## src/rtl/m65c02_mmu_pkg.sv

```systemverilog
// Shared MMU definitions: loader FSM encoding, status codes, MAP geometry.
package m65c02_mmu_pkg;

  localparam int   MAP_DEPTH = 32;
  localparam int   IDX_W     = 5;
  localparam int   CNT_W     = IDX_W + 1;
  localparam int   LAST_W    = IDX_W + 2;

  // Byte lane within a 16-bit MAP entry (drives MMU VA[0])
  localparam logic BYTE_LO   = 1'b0;   // PA/CS byte
  localparam logic BYTE_HI   = 1'b1;   // WS/Rsvd byte

  typedef enum logic [2:0] {
    ST_IDLE    = 3'd0,
    ST_MRD     = 3'd1,
    ST_MWR_MAP = 3'd2,
    ST_MRD_MAP = 3'd3,
    ST_MWR     = 3'd4,
    ST_FIN     = 3'd5
  } state_e;

  typedef enum logic [1:0] {
    ERR_NONE    = 2'd0,
    ERR_RANGE   = 2'd1,
    ERR_TIMEOUT = 2'd2,
    ERR_ABORT   = 2'd3
  } err_e;

  // A run is legal when it is non-empty and stays inside the MAP
  function automatic logic range_ok(input logic [IDX_W-1:0] first,
                                    input logic [CNT_W-1:0] count);
    logic [LAST_W-1:0] last;
    last = {2'b00, first} + {1'b0, count};
    return (count != '0) && (last <= LAST_W'(MAP_DEPTH));
  endfunction

endpackage

```

## src/rtl/m65c02_map_loader_tmr.sv

```systemverilog
// Memory-acknowledge wait counter; expires after pTO request cycles without Mem_Ack.
module m65c02_map_loader_tmr #(
  parameter int pTO = 15
) (
  input  logic Clk,
  input  logic Rst,
  input  logic clr,
  input  logic en,
  output logic expire
);

  localparam logic [7:0] LIMIT = 8'(pTO - 1);

  logic [7:0] cnt;

  // Count un-acknowledged request cycles; cleared whenever no request is pending
  // NOTE: sequential state uses non-blocking assignments so every register samples pre-edge values.
  always_ff @(posedge Clk or posedge Rst) begin
    if (Rst)      cnt <= '0;
    else if (clr) cnt <= '0;
    else if (en)  cnt <= cnt + 8'd1;
  end

  // The pTO-th waiting cycle without an ack ends the request
  assign expire = en && (cnt == LIMIT);

endmodule

```

## src/rtl/m65c02_map_loader.sv

```systemverilog
// MAP block-transfer sequencer: loads MMU map entries from memory or saves them back.
module m65c02_map_loader
  import m65c02_mmu_pkg::*;
#(
  parameter int pAW = 20,
  parameter int pTO = 15
) (
  input  logic             Clk,
  input  logic             Rst,
  input  logic             Start,
  input  logic             Dir,
  input  logic [pAW-1:0]   Base,
  input  logic [4:0]       First,
  input  logic [5:0]       Count,
  input  logic             Abort,
  output logic             Mem_Req,
  output logic             Mem_WE,
  output logic [pAW-1:0]   Mem_Addr,
  output logic [7:0]       Mem_DO,
  input  logic [7:0]       Mem_DI,
  input  logic             Mem_Ack,
  output logic             Sel_MAP,
  output logic             MAP_WE,
  output logic             MAP_RE,
  output logic [4:0]       Sel,
  output logic             Byte,
  output logic             MAP_Rdy,
  output logic [7:0]       MMU_DI,
  input  logic [7:0]       MMU_DO,
  output logic             Busy,
  output logic             Hold,
  output logic             Done,
  output logic [1:0]       Err
);

  state_e               state, state_nxt;
  logic [pAW-1:0]       addr_q;      // image address of current entry's low byte
  logic [IDX_W-1:0]     idx_q;
  logic [CNT_W-1:0]     cnt_q;       // entries remaining, including the current one
  logic                 byte_q;
  logic [7:0]           data_q;
  err_e                 err_q;
  logic                 abort_q;     // abort seen while a memory request was pending

  logic accept, bad_start, req_wait, tmr_expire, abort_any;
  logic byte_done, last_entry, set_timeout, set_abort;

  assign accept     = (state == ST_IDLE) && Start &&  range_ok(First, Count);
  assign bad_start  = (state == ST_IDLE) && Start && !range_ok(First, Count);
  assign req_wait   = (state == ST_MRD) || (state == ST_MWR);
  assign abort_any  = Abort || abort_q;
  assign last_entry = (cnt_q == CNT_W'(1));
  assign byte_done  = (state == ST_MWR_MAP) || ((state == ST_MWR) && Mem_Ack);

  m65c02_map_loader_tmr #(.pTO(pTO)) u_tmr (
    .Clk    (Clk),
    .Rst    (Rst),
    .clr    (!req_wait),
    .en     (req_wait && !Mem_Ack),
    .expire (tmr_expire)
  );

  // State register
  always_ff @(posedge Clk or posedge Rst) begin
    if (Rst) state <= ST_IDLE;
    else     state <= state_nxt;
  end

  // Next-state logic; timeout outranks a pending abort
  // NOTE: defaults first so every path assigns every signal; no latch is inferred.
  always_comb begin
    state_nxt   = state;
    set_timeout = 1'b0;
    set_abort   = 1'b0;
    unique case (state)
      ST_IDLE: begin
        if (accept) state_nxt = Dir ? ST_MRD_MAP : ST_MRD;
      end
      ST_MRD: begin
        if (tmr_expire) begin
          state_nxt   = ST_IDLE;
          set_timeout = 1'b1;
        end else if (Mem_Ack) begin
          if (abort_any) begin
            state_nxt = ST_IDLE;
            set_abort = 1'b1;
          end else begin
            state_nxt = ST_MWR_MAP;
          end
        end
      end
      ST_MWR_MAP: begin
        if (abort_any) begin
          state_nxt = ST_IDLE;
          set_abort = 1'b1;
        end else if (byte_q == BYTE_HI && last_entry) begin
          state_nxt = ST_FIN;
        end else begin
          state_nxt = ST_MRD;
        end
      end
      ST_MRD_MAP: begin
        if (abort_any) begin
          state_nxt = ST_IDLE;
          set_abort = 1'b1;
        end else begin
          state_nxt = ST_MWR;
        end
      end
      ST_MWR: begin
        if (tmr_expire) begin
          state_nxt   = ST_IDLE;
          set_timeout = 1'b1;
        end else if (Mem_Ack) begin
          if (abort_any) begin
            state_nxt = ST_IDLE;
            set_abort = 1'b1;
          end else if (byte_q == BYTE_HI && last_entry) begin
            state_nxt = ST_FIN;
          end else begin
            state_nxt = ST_MRD_MAP;
          end
        end
      end
      ST_FIN:  state_nxt = ST_IDLE;
      default: state_nxt = ST_IDLE;
    endcase
  end

  // Operand latch, byte capture, address/index advance and sticky status
  always_ff @(posedge Clk or posedge Rst) begin
    if (Rst) begin
      addr_q <= '0;
      idx_q  <= '0;
      cnt_q  <= '0;
      byte_q <= BYTE_LO;
      data_q <= '0;
      err_q  <= ERR_NONE;
    end else begin
      if (accept) begin
        addr_q <= Base;
        idx_q  <= First;
        cnt_q  <= Count;
        byte_q <= BYTE_LO;
        err_q  <= ERR_NONE;
      end else if (bad_start) begin
        err_q  <= ERR_RANGE;
      end
      if (set_timeout) err_q <= ERR_TIMEOUT;
      if (set_abort)   err_q <= ERR_ABORT;

      if (state == ST_MRD && Mem_Ack) data_q <= Mem_DI;
      if (state == ST_MRD_MAP)        data_q <= MMU_DO;

      if (byte_done) begin
        if (byte_q == BYTE_LO) begin
          byte_q <= BYTE_HI;
        end else begin
          byte_q <= BYTE_LO;
          idx_q  <= idx_q + IDX_W'(1);
          addr_q <= addr_q + pAW'(2);
          cnt_q  <= cnt_q - CNT_W'(1);
        end
      end
    end
  end

  // Remember an abort raised mid-request until the transfer unwinds
  always_ff @(posedge Clk or posedge Rst) begin
    if (Rst)                                        abort_q <= 1'b0;
    else if (state == ST_IDLE || state == ST_FIN)   abort_q <= 1'b0;
    else if (Abort)                                 abort_q <= 1'b1;
  end

  // Moore outputs decoded from the current state
  always_comb begin
    Mem_Req  = 1'b0;
    Mem_WE   = 1'b0;
    Mem_DO   = '0;
    Sel_MAP  = 1'b0;
    MAP_WE   = 1'b0;
    MAP_RE   = 1'b0;
    MAP_Rdy  = 1'b0;
    MMU_DI   = '0;
    Mem_Addr = addr_q + {{(pAW-1){1'b0}}, byte_q};
    Sel      = idx_q;
    Byte     = byte_q;
    Err      = err_q;
    Busy     = (state != ST_IDLE) && (state != ST_FIN);
    Hold     = Busy;
    Done     = (state == ST_FIN);
    unique case (state)
      ST_MRD:     Mem_Req = 1'b1;
      ST_MWR_MAP: begin
        Sel_MAP = 1'b1;
        MAP_WE  = 1'b1;
        MAP_Rdy = 1'b1;
        MMU_DI  = data_q;
      end
      ST_MRD_MAP: begin
        Sel_MAP = 1'b1;
        MAP_RE  = 1'b1;
      end
      ST_MWR: begin
        Mem_Req = 1'b1;
        Mem_WE  = 1'b1;
        Mem_DO  = data_q;
      end
      default: ;
    endcase
  end

endmodule

```

## config.mk

```make
export PLATFORM = asap7
export DESIGN_NAME = m65c02_map_loader
export DESIGN_NICKNAME = d
export VERILOG_FILES = /design/src/rtl/m65c02_mmu_pkg.sv /design/src/rtl/m65c02_map_loader_tmr.sv /design/src/rtl/m65c02_map_loader.sv
export SDC_FILE = /design/constraint.sdc
export NUM_CORES = 1
export LEC_CHECK = 0
export BUFFER_PORTS_ARGS = -buffer_cell BUFx4_ASAP7_75t_R
export CAP_MARGIN = 15
export CORE_ASPECT_RATIO = 0.6
export CORE_MARGIN = 1.2
export CORE_UTILIZATION = 50
export CORNER = BC
export DETAILED_ROUTE_END_ITERATION = 7
export GPL_ROUTABILITY_DRIVEN = 0
export GPL_TIMING_DRIVEN = 1
export HOLD_SLACK_MARGIN = 2.0
export PLACE_DENSITY = 0.84
export SYNTH_ARGS = -nofsm -noshare
export SYNTH_HDL_FRONTEND = slang
export SYNTH_HIERARCHICAL = 1
export SYNTH_MINIMUM_KEEP_SIZE = 0
export SYNTH_SLANG_ARGS = --single-unit
```

## constraint.sdc

```tcl
# times in ps, capacitances in fF
create_clock -name Clk -period 380 [get_ports Clk]
set_clock_uncertainty 10 [all_clocks]
set_input_delay 38 -clock Clk [delete_from_list [all_inputs] [get_ports Clk]]
set_output_delay 38 -clock Clk [all_outputs]
set_load 5 [all_outputs]
```

==> results.md, run 1 <==
* Ys Warns at 33
* Top post-synthesis cells by area: DFFASRHQNx1 37%, AO21x1 7.8%, NOR2x1 5.1%
* Part of the power in the clock network at 7.7%
* Count of input and output buffers at 105
* Clock Latency Late Sink at around 44 ps
* CP startpoint kind: flop
* Place WS at ~60 ps
* Static leakage at 37.04 nW
* Count of cell types in the netlist at 34
* Reg clk slew, reported paths at 22 ps
* Layout Cell Area excl Fill at 68.73 µm²
* Commonest cells after routing, fill and taps aside: 110 x BUFx4, 54 x DFFASRHQNx1, 54 x TIEHIx1
* Critical path class: flop to primary output
* DP Wirelength at 1.022 mm
* # DRC at 0
* Least-Margin Pin Slew at 169.5 ps
* Post-route minimum period at roughly 370 ps
* Initial DRT Pass Iterations at 4
* Placed Instance Area at 67.71 µm²
* Switching Share at 45.07%
* Fin. Hold Viols at 0
* Worst Path Required at 332 ps
* Synthesized cell area at 54.97 µm²
* Starting DRT DRC Count at ~150
* Seq/Total Area, Yosys at 37.24%
* Synthesized flop and latch total at 54
* Vias in the first global route at 4,226
* Count of final max-slew check failures at 0
* Hold crit path type: input pin to flop
* Overflow left after global routing at 0
* Slew HR at a little under half
* Initial Util at 52.21%
* TritonCTS Buffers at 5
* Final Cycle Share at 98.16%
* Status: finished, final reports clean
* NetSw at 0.6273 mW
* Final Hold Slack at ~4.6 ps
* Worst-path fanout max at 7
* Max Freq at 2681 MHz
* Util after Layout at between 60% and 70%
* Die area at 167.7 µm²
* GR Util M2 at 21.96%
* CTS sink count at 54
* Power Internal at 0.7644 mW
* First-pass GRT wire length at 2.026 mm
* Die height at 10.52 µm
* Power, Total at 1.392 mW
* Routed length on M2 at 455 µm
* Die width at 15.94 µm
* CP Capture Type: primary output
* Share of layout cells above drive strength 1 at 34.15%
* Final setup fails at 0
* Placed cells at roughly 610
* Overall routing resource usage at 9.356%
* Hold_buf cts at 4
* Antenna Cells at 0
* WL final at 1.293 mm
* Adder-Cell Fraction of Synth Area at 0.2387%
* DR WL M4 at 163 µm
* Simple-Gate Fraction of Synth Area at between 20% and 30%
* Maxcap violations at 0
* Largest net degree at the start of global routing at 35
* Compound-gate portion of the synthesized area at a little under a quarter
* Final antenna-violating net count at 0
* Clock Tree Buf Depth at 2
* Worst vdd ir at 4431 µV
* PwrDens at between 20,000 and 25,000 nW/µm²
* Root Buffer: BUFx4
* DR vias/cell at 7.332
* Sum Neg Setup Slack at 0 ps
* M4 Use GR at 2.842%
* Syn_area_per_cell at 0.1296 µm²
* Comb pwr share at between 50% and 60%
* FP Rows at 29
* Vias at 4,590
* Post-Layout Cell Count at 626
* Cell count after synthesis at 424
* Largest family of logic cells by synthesized area: simple AND/OR/NAND/NOR gates
* CTS tree: built
* Layout fillers at about 580
* # IOs at 106
* XOR/XNOR Fraction of Synth Area at 6.446%
* Layout area overhead at 25.04%
* Worst path arrival time at 325 ps
* Share of the synthesized area in the top cell type at 37.24%
* Setup bufs post-CTS at 0
* Gr busiest metal: M2
* GR Util M3 at 17.71%
* Final WS setup at 7.010 ps
* H-tree levels at 2
* Final #Nets at 620
* RSZ-0062 raised after global routing: no
* Worst R2R Setup Slack at 84 ps
* Register share of total power at 33.6%
* Post-CTS resize count at 0
* Commonest non-fill, non-tap cell in the layout: BUFx4
* DR WL/cell at 2.065 µm
* Core area at approximately 110 µm²
* Cell taking the most area after synthesis: DFFASRHQNx1
* WL M3 at approximately 600 µm
## critical path, stage by stage (launching register included)
cell	delay (ps)
DFFASRHQNx1	62
OR4x2	46
OR4x1	40
OR4x1	37
OR5x1	40
NOR2x1	13
XNOR2x1	17
BUFx4	23
## layer usage
layer / vias to the layer above / part of all wire [%]
M1: 1700 / -
M2: 2398 / 35
M3: 406 / 46
M4: 86 / 13
M5: 0 / 5.9
M6: 0 / 0
M7: - / 0
## power groups by stage
stage | registers, mW | clock network (mW) | logic (mW)
floorplan | 0.417 | 0 | 0.662
global placement | 0.467 | 0 | 0.806
detailed placement | 0.472 | 0 | 0.815
CTS | 0.466 | 0.109 | 0.818
global route | 0.475 | 0.115 | 0.846
finish | 0.468 | 0.107 | 0.817
## path summary, 6_finish.rpt
kind | start | to | cells past startpoint
worst max-delay path | addr_q[4] | Mem_Addr[19] | 7
worst min-delay path | Base[19] | addr_q[19] | 2
worst max register to register | state[0] | state[0] | 8
worst min register to register | data_q[0] | data_q[0] | 1
max in group asynchronous | Rst | cnt_q[1] | 4
min in group asynchronous | Rst | u_tmr/cnt[7] | 3
## kinds of logic (layout without fill, tap and decap cells)
family,count (synthesis),count (layout)
simple gates,144,144
flops,54,54
xor+xnor,22,22
other cells,2,54
buf+inv,82,174
fa+ha+maj,1,1
compound gates,119,119
## cell type report
class	instances	area, µm²	area share (%)
repair buffers	113	11.36	16.53
well taps	58	1.691	2.461
tie cells	54	2.362	3.437
clock buffers	7	0.6561	0.9546
clock inverters	1	0.07290	0.1061
flip-flops and latches	54	20.47	29.78
inverters	53	2.318	3.373
multi-input cells	286	29.80	43.36
## cells in the mapped netlist
cell          n
AO21x1       49
DFFASRHQNx1  54
OR2x2         9
NAND3x1       1
OR3x1        29
OA222x2       1
INVx1        53
AND3x1       11
AOI21x1      14
BUFx6f        2
OR5x1         3
OA21x2        4
AND2x2       17
OR4x1        10
BUFx2        25
AO222x2       1
NOR2x1       32
XNOR2x2      11
AO32x1       15
OR4x2         3
OAI21x1      10
AND5x1        2
XOR2x2       10
NOR3x1        3
AND4x1        7
NAND2x1      16
AO221x1       3
MAJx2         1
BUFx3         2
XNOR2x1       1
OA211x2      15
TIEHIx1       2
AND2x4        1
AO22x1        7
## state kept, by name, summed over array words and instances (netlist names)
signal     flops
Byte           1
Err            2
Sel            5
abort_q        1
addr_q        20
cnt_q          6
data_q         8
state          3
u_tmr/cnt      8
Power figures use the tool's default switching activity.
==> inputs of run 2 (changes only) <==
- CTS_CLUSTER_DIAMETER: not set -> 25
- PLACE_DENSITY: 0.84 -> 0.76
==> run 2 against run 1 <==
Sequential share of layout area down 0.12 points. Die area unchanged. Clock power up 8%. Routed wire length down 2.6%. Sequential power down 1%. Clock-buffer cell count down 1. Core utilization up 0.26 points. Critical endpoint unchanged. Largest power group unchanged.
==> results.md, run 2 (synthesized netlist as in run 1, its figures left out) <==
* Status: finished, final reports clean
* Vias at 4,563
* Sum Neg Setup Slack at 0 ps
* Power, Total at 1.401 mW
* CP startpoint kind: flop
* Most frequent CP cell: OR4x2
* DP Wirelength at 990 µm
* Max Freq at 2693 MHz
* CP Capture Type: primary output
* FP Rows at 29
* Biggest regs: addr_q: 20 flops, data_q: 8 flops, u_tmr/cnt: 8 flops
* CP top delay family: simple AND/OR/NAND/NOR gates
* CTS sink count at 54
* Root Buffer: BUFx4
* Vias in the first global route at 4,072
* Fin. Hold Viols at 0
* Critical path's slowest cell: DFFASRHQNx1
* Static leakage at 37.28 nW
* RSZ-0062 raised after global routing: no
* Critical path's largest stage delay at 54 ps
* Die width at ~16 µm
* CTS tree: built
* Final setup fails at 0
* Slew HR at 49.56%
* Die area at 167.7 µm²
* Die height at 10.52 µm
* Reg clk slew, reported paths at between 20 and 25 ps
* Worst Path Required at 332 ps
* First-pass GRT wire length at 1.958 mm
* Critical path class: flop to primary output
* Core area at around 110 µm²
* Commonest cells after routing, fill and taps aside: 110 x BUFx4, 54 x DFFASRHQNx1, 54 x TIEHIx1
* Worst path arrival time at 323 ps
* Antenna Cells at 0
* Least-Margin Pin Slew at 161.4 ps
* TritonCTS Buffers at 5
* PwrDens at 20,300 nW/µm²
* # IOs at 106
* Clock Latency Late Sink at between 40 and 50 ps
* Maxcap violations at 0
* Largest net degree at the start of global routing at 35
* H-tree levels at 2
* Initial DRT Pass Iterations at 4
* Commonest non-fill, non-tap cell in the layout: BUFx4
* Hold crit path type: input pin to flop
* Largest register FFs at 20
* Worst-path fanout max at 9
* Final antenna-violating net count at 0
* CP cell instances: OR4x2 > OR4x1 > OR4x2 > OR5x1 > NOR2x1 > XNOR2x1 > BUFx4
* Final #Nets at roughly 620
* Count of final max-slew check failures at 0
* DR vias/cell at 7.266
* Count of input and output buffers at 105
* # DRC at 0
* Layout area overhead at 25.54%
* Share of layout cells above drive strength 1 at 34.56%
* Overall routing resource usage at 9.046%
* Worst Path Buf+Inv at 1
* Initial Util at 52.21%
* Final Cycle Share at 97.73%
* Starting DRT DRC Count at between 100 and 150
* DR WL/cell at 2.006 µm
* Worst vdd ir at around 4700 µV
* Clock Tree Buf Depth at 2
* WL final at 1.260 mm
* Biggest register: addr_q
* Post-route minimum period at ~370 ps
* Overflow left after global routing at 0
[run 2: cell count changes in the layout (fill, tap and decap cells not counted), sizes merged]
cell | before | now
INV | 54 | 55
BUF | 120 | 121
[run 2: worst reg2reg max path: cells and delay by family (launching register included)]
| kind | cells | stage delay, ps |
|---|---|---|
| AO/OA/AOI/OAI | 1 | 27 |
| AND/OR/NAND/NOR | 5 | 144 |
| XOR/XNOR | 1 | 40 |
| flip-flops | 1 | 66 |
| buffers and inverters | 1 | 11 |
[run 2: final timing paths]
kind / end / depth (start not counted) / start / slack [ps]
max: Mem_Addr[19] / 7 / addr_q[5] / 9
min: cnt_q[0] / 2 / Count[0] / 4
max reg2reg: state[0] / 8 / state[0] / 82
min reg2reg: data_q[3] / 1 / data_q[3] / 35
max in group asynchronous: addr_q[14] / 4 / Rst / 247
min in group asynchronous: u_tmr/cnt[2] / 3 / Rst / 8
[run 2: stage by stage]
stage / hold WS [ps] / instances / setup WS (ps) / instance area, µm² / util, %
final: 3.960 / 628 / 8.637 / 69.01 / 65.54
after global routing: 2.917 / 628 / 0.7583 / 69.01 / 65.54
after CTS: 2.205 / 627 / 4.818 / 68.92 / 65.46
after detailed placement: 34.85 / 613 / 46.58 / 67.62 / 64.23
after global placement: 34.60 / 613 / 50.06 / 67.62 / 64.23
after floorplan: 25.27 / 476 / 80.32 / 57.24 / -
[run 2: repair_timing]
| action | in CTS | in global routing |
|---|---|---|
| setup endpoints to repair | 2 | 2 |
| gates resized for setup | 0 | 1 |
| endpoints found under the hold margin | 11 | 1 |
| hold buffers | 4 | 1 |
| setup buffers | 2 | 0 |
| pin swaps | 0 | 0 |
[run 2: where the power goes]
part	switching [mW]	total, mW	internal (mW)
Clock	0.0690	0.116	0.0466
Combinational	0.423	0.824	0.401
Sequential	0.133	0.461	0.328
[run 2: per-layer routing]
metal | up-vias | global-route usage [%] | wire [µm]
M3 | 349 | 16.36 | 566
M1 | 1705 | - | -
M2 | 2432 | 22.48 | 479
M5 | 0 | 2.943 | 61
M6 | 0 | 0 | 0
M4 | 77 | 2.627 | 152
M7 | - | 0 | 0
[run 2: final cells by class]
class	instances	area, µm²
Clock inverter	2	0.1458
Clock buffer	6	0.6853
Inverter	53	2.318
Fill cell	570	36.28
Timing Repair Buffer	115	11.52
Multi-Input combinational cell	286	29.82
Tie cell	54	2.362
Tap cell	58	1.691
Sequential cell	54	20.47
==> inputs of run 3 (changes only) <==
- clock period: 380 -> 450 ps (I/O delays scaled with it)
==> run 3 against run 2 <==
Sequential power fell by 14%. Sequential share of layout area rose by 0.23 points. Clock-buffer cell count up 2. Cell count decreased by 1.4%. Flip-flop and latch count is the same. Die area stayed put. Critical endpoint unchanged. Largest cell class unchanged. Largest power group unchanged.
==> results.md, run 3 (synthesized netlist as in run 1, its figures left out) <==
* Critical path class: flop to primary output
* Worst Path Required at about 400 ps
* First-pass GRT wire length at 1.949 mm
* Overall routing resource usage at 8.930%
* Critical path's largest stage delay at 62 ps
* CP cell instances: OR4x2 > OR4x1 > OR4x1 > OR5x1 > NOR2x1 > XNOR2x1 > BUFx4
* Starting DRT DRC Count at roughly 110
* Overflow left after global routing at 0
* DP Wirelength at 970.9 µm
* Die width at 15.94 µm
* Clock Tree Buf Depth at 2
* Hold_buf cts at 0
* CP Capture Type: primary output
* Vias in the first global route at 4,033
* DR vias/cell at 7.254
* H-tree levels at 2
* Count of input and output buffers at 105
* Biggest regs: addr_q: 20 flops, data_q: 8 flops, u_tmr/cnt: 8 flops
* Largest register FFs at 20
* WL final at 1.225 mm
* Clock Latency Late Sink at 44 ps
* Slew HR at 50.13%
* PwrDens at 17,360 nW/µm²
* Util after Layout at 65.05%
* Antenna Cells at 0
* Maxcap violations at 0
* RSZ-0062 raised after global routing: no
* Layout area overhead at 24.59%
* DR WL/cell at 1.979 µm
* M4 Use GR at 2.723%
* # IOs at 106
* Root Buffer: BUFx4
* Setup bufs post-CTS at 0
* Reg clk slew, reported paths at 21 ps
* Gr busiest metal: M2
* Share of layout cells above drive strength 1 at 33.33%
* Worst path arrival time at approximately 340 ps
* CTS sink count at 54
* Commonest non-fill, non-tap cell in the layout: BUFx4
* Biggest register: addr_q
* # DRC at 0
* Initial DRT Pass Iterations at 4
* GR Util M2 at 22.65%
* Core area at 105.3 µm²
* Final antenna-violating net count at 0
* Final setup fails at 0
* Initial Util at 52.21%
* Least-Margin Pin Slew at 159.6 ps
* Status: finished, final reports clean
* Max Freq at 2541 MHz
* Largest net degree at the start of global routing at 35
* Hold crit path type: input pin to async pin
* GR Util M3 at 15.90%
* Worst-path fanout max at 9
* Die height at roughly 11 µm
* Static leakage at 36.86 nW
* Worst vdd ir at approximately 3900 µV
* Critical path's slowest cell: DFFASRHQNx1
* Final #Nets at roughly 610
* Post-route minimum period at 393.5 ps
* CP startpoint kind: flop
* Post-CTS resize count at 0
* Most frequent CP cell: OR4x1
* CTS tree: built
* FP Rows at 29
* Vias at 4,490
* Commonest cells after routing, fill and taps aside: 110 x BUFx4, 54 x DFFASRHQNx1, 54 x TIEHIx1
* Final Cycle Share at between 80 and 90%
* Count of final max-slew check failures at 0
* Worst R2R Setup Slack at 151 ps
* Sum Neg Setup Slack at 0 ps
* Fin. Hold Viols at 0
* Die area at 167.7 µm²
* TritonCTS Buffers at 5
[run 3: stage by stage]
| stage | area (µm²) | instances | power, mW | hold slack [ps] | worst slack, ps |
|---|---|---|---|---|---|
| 2_1_floorplan | 57.24 | 476 | 0.9109 | 32.27 | 143.3 |
| 3_3_place_gp | 67.45 | 611 | 1.074 | 34.56 | 112.7 |
| 3_5_place_dp | 67.45 | 611 | 1.081 | 35.13 | 109.1 |
| 4_1_cts | 68.48 | 619 | 1.191 | 3.927 | 58.75 |
| 5_1_grt | 68.48 | 619 | 1.229 | 3.373 | 50.22 |
| 6_report | 68.48 | 619 | 1.189 | 3.810 | 56.46 |
[run 3: worst max-delay path: cells and delay by family, from the launching register on]
family	cells	cell delay, ps
simple gates	5	189
xor+xnor	1	16
flops	1	62
buf+inv	1	23
[run 3: worst paths after layout]
check / from / to / cells past startpoint
setup / recovery: addr_q[3] / Mem_Addr[19] / 7
max in group asynchronous: Rst / addr_q[4] / 3
setup reg to reg: state[2] / addr_q[3] / 6
min in group Clk: Base[16] / addr_q[16] / 3
hold / removal: Rst / u_tmr/cnt[6] / 2
hold reg to reg: data_q[5] / data_q[5] / 1
[run 3: layout make-up]
cell class | instances | area, µm²
Clock buffer | 8 | 1.035
Sequential cell | 54 | 20.47
Timing Repair Buffer | 106 | 10.80
Fill cell | 591 | 36.80
Inverter | 53 | 2.318
Multi-Input combinational cell | 286 | 29.80
Tap cell | 58 | 1.691
Tie cell | 54 | 2.362
[run 3: routing by layer]
metal  vias to the layer above  routed length, µm
M1                        1687                  -
M4                          76                142
M5                           0                 57
M3                         355                541
M6                           0                  0
M7                           -                  0
M2                        2372                482
[run 3: power breakdown]
part | internal (mW) | switching (mW)
clock | 0.0567 | 0.0556
sequential | 0.277 | 0.122
combinational | 0.333 | 0.346
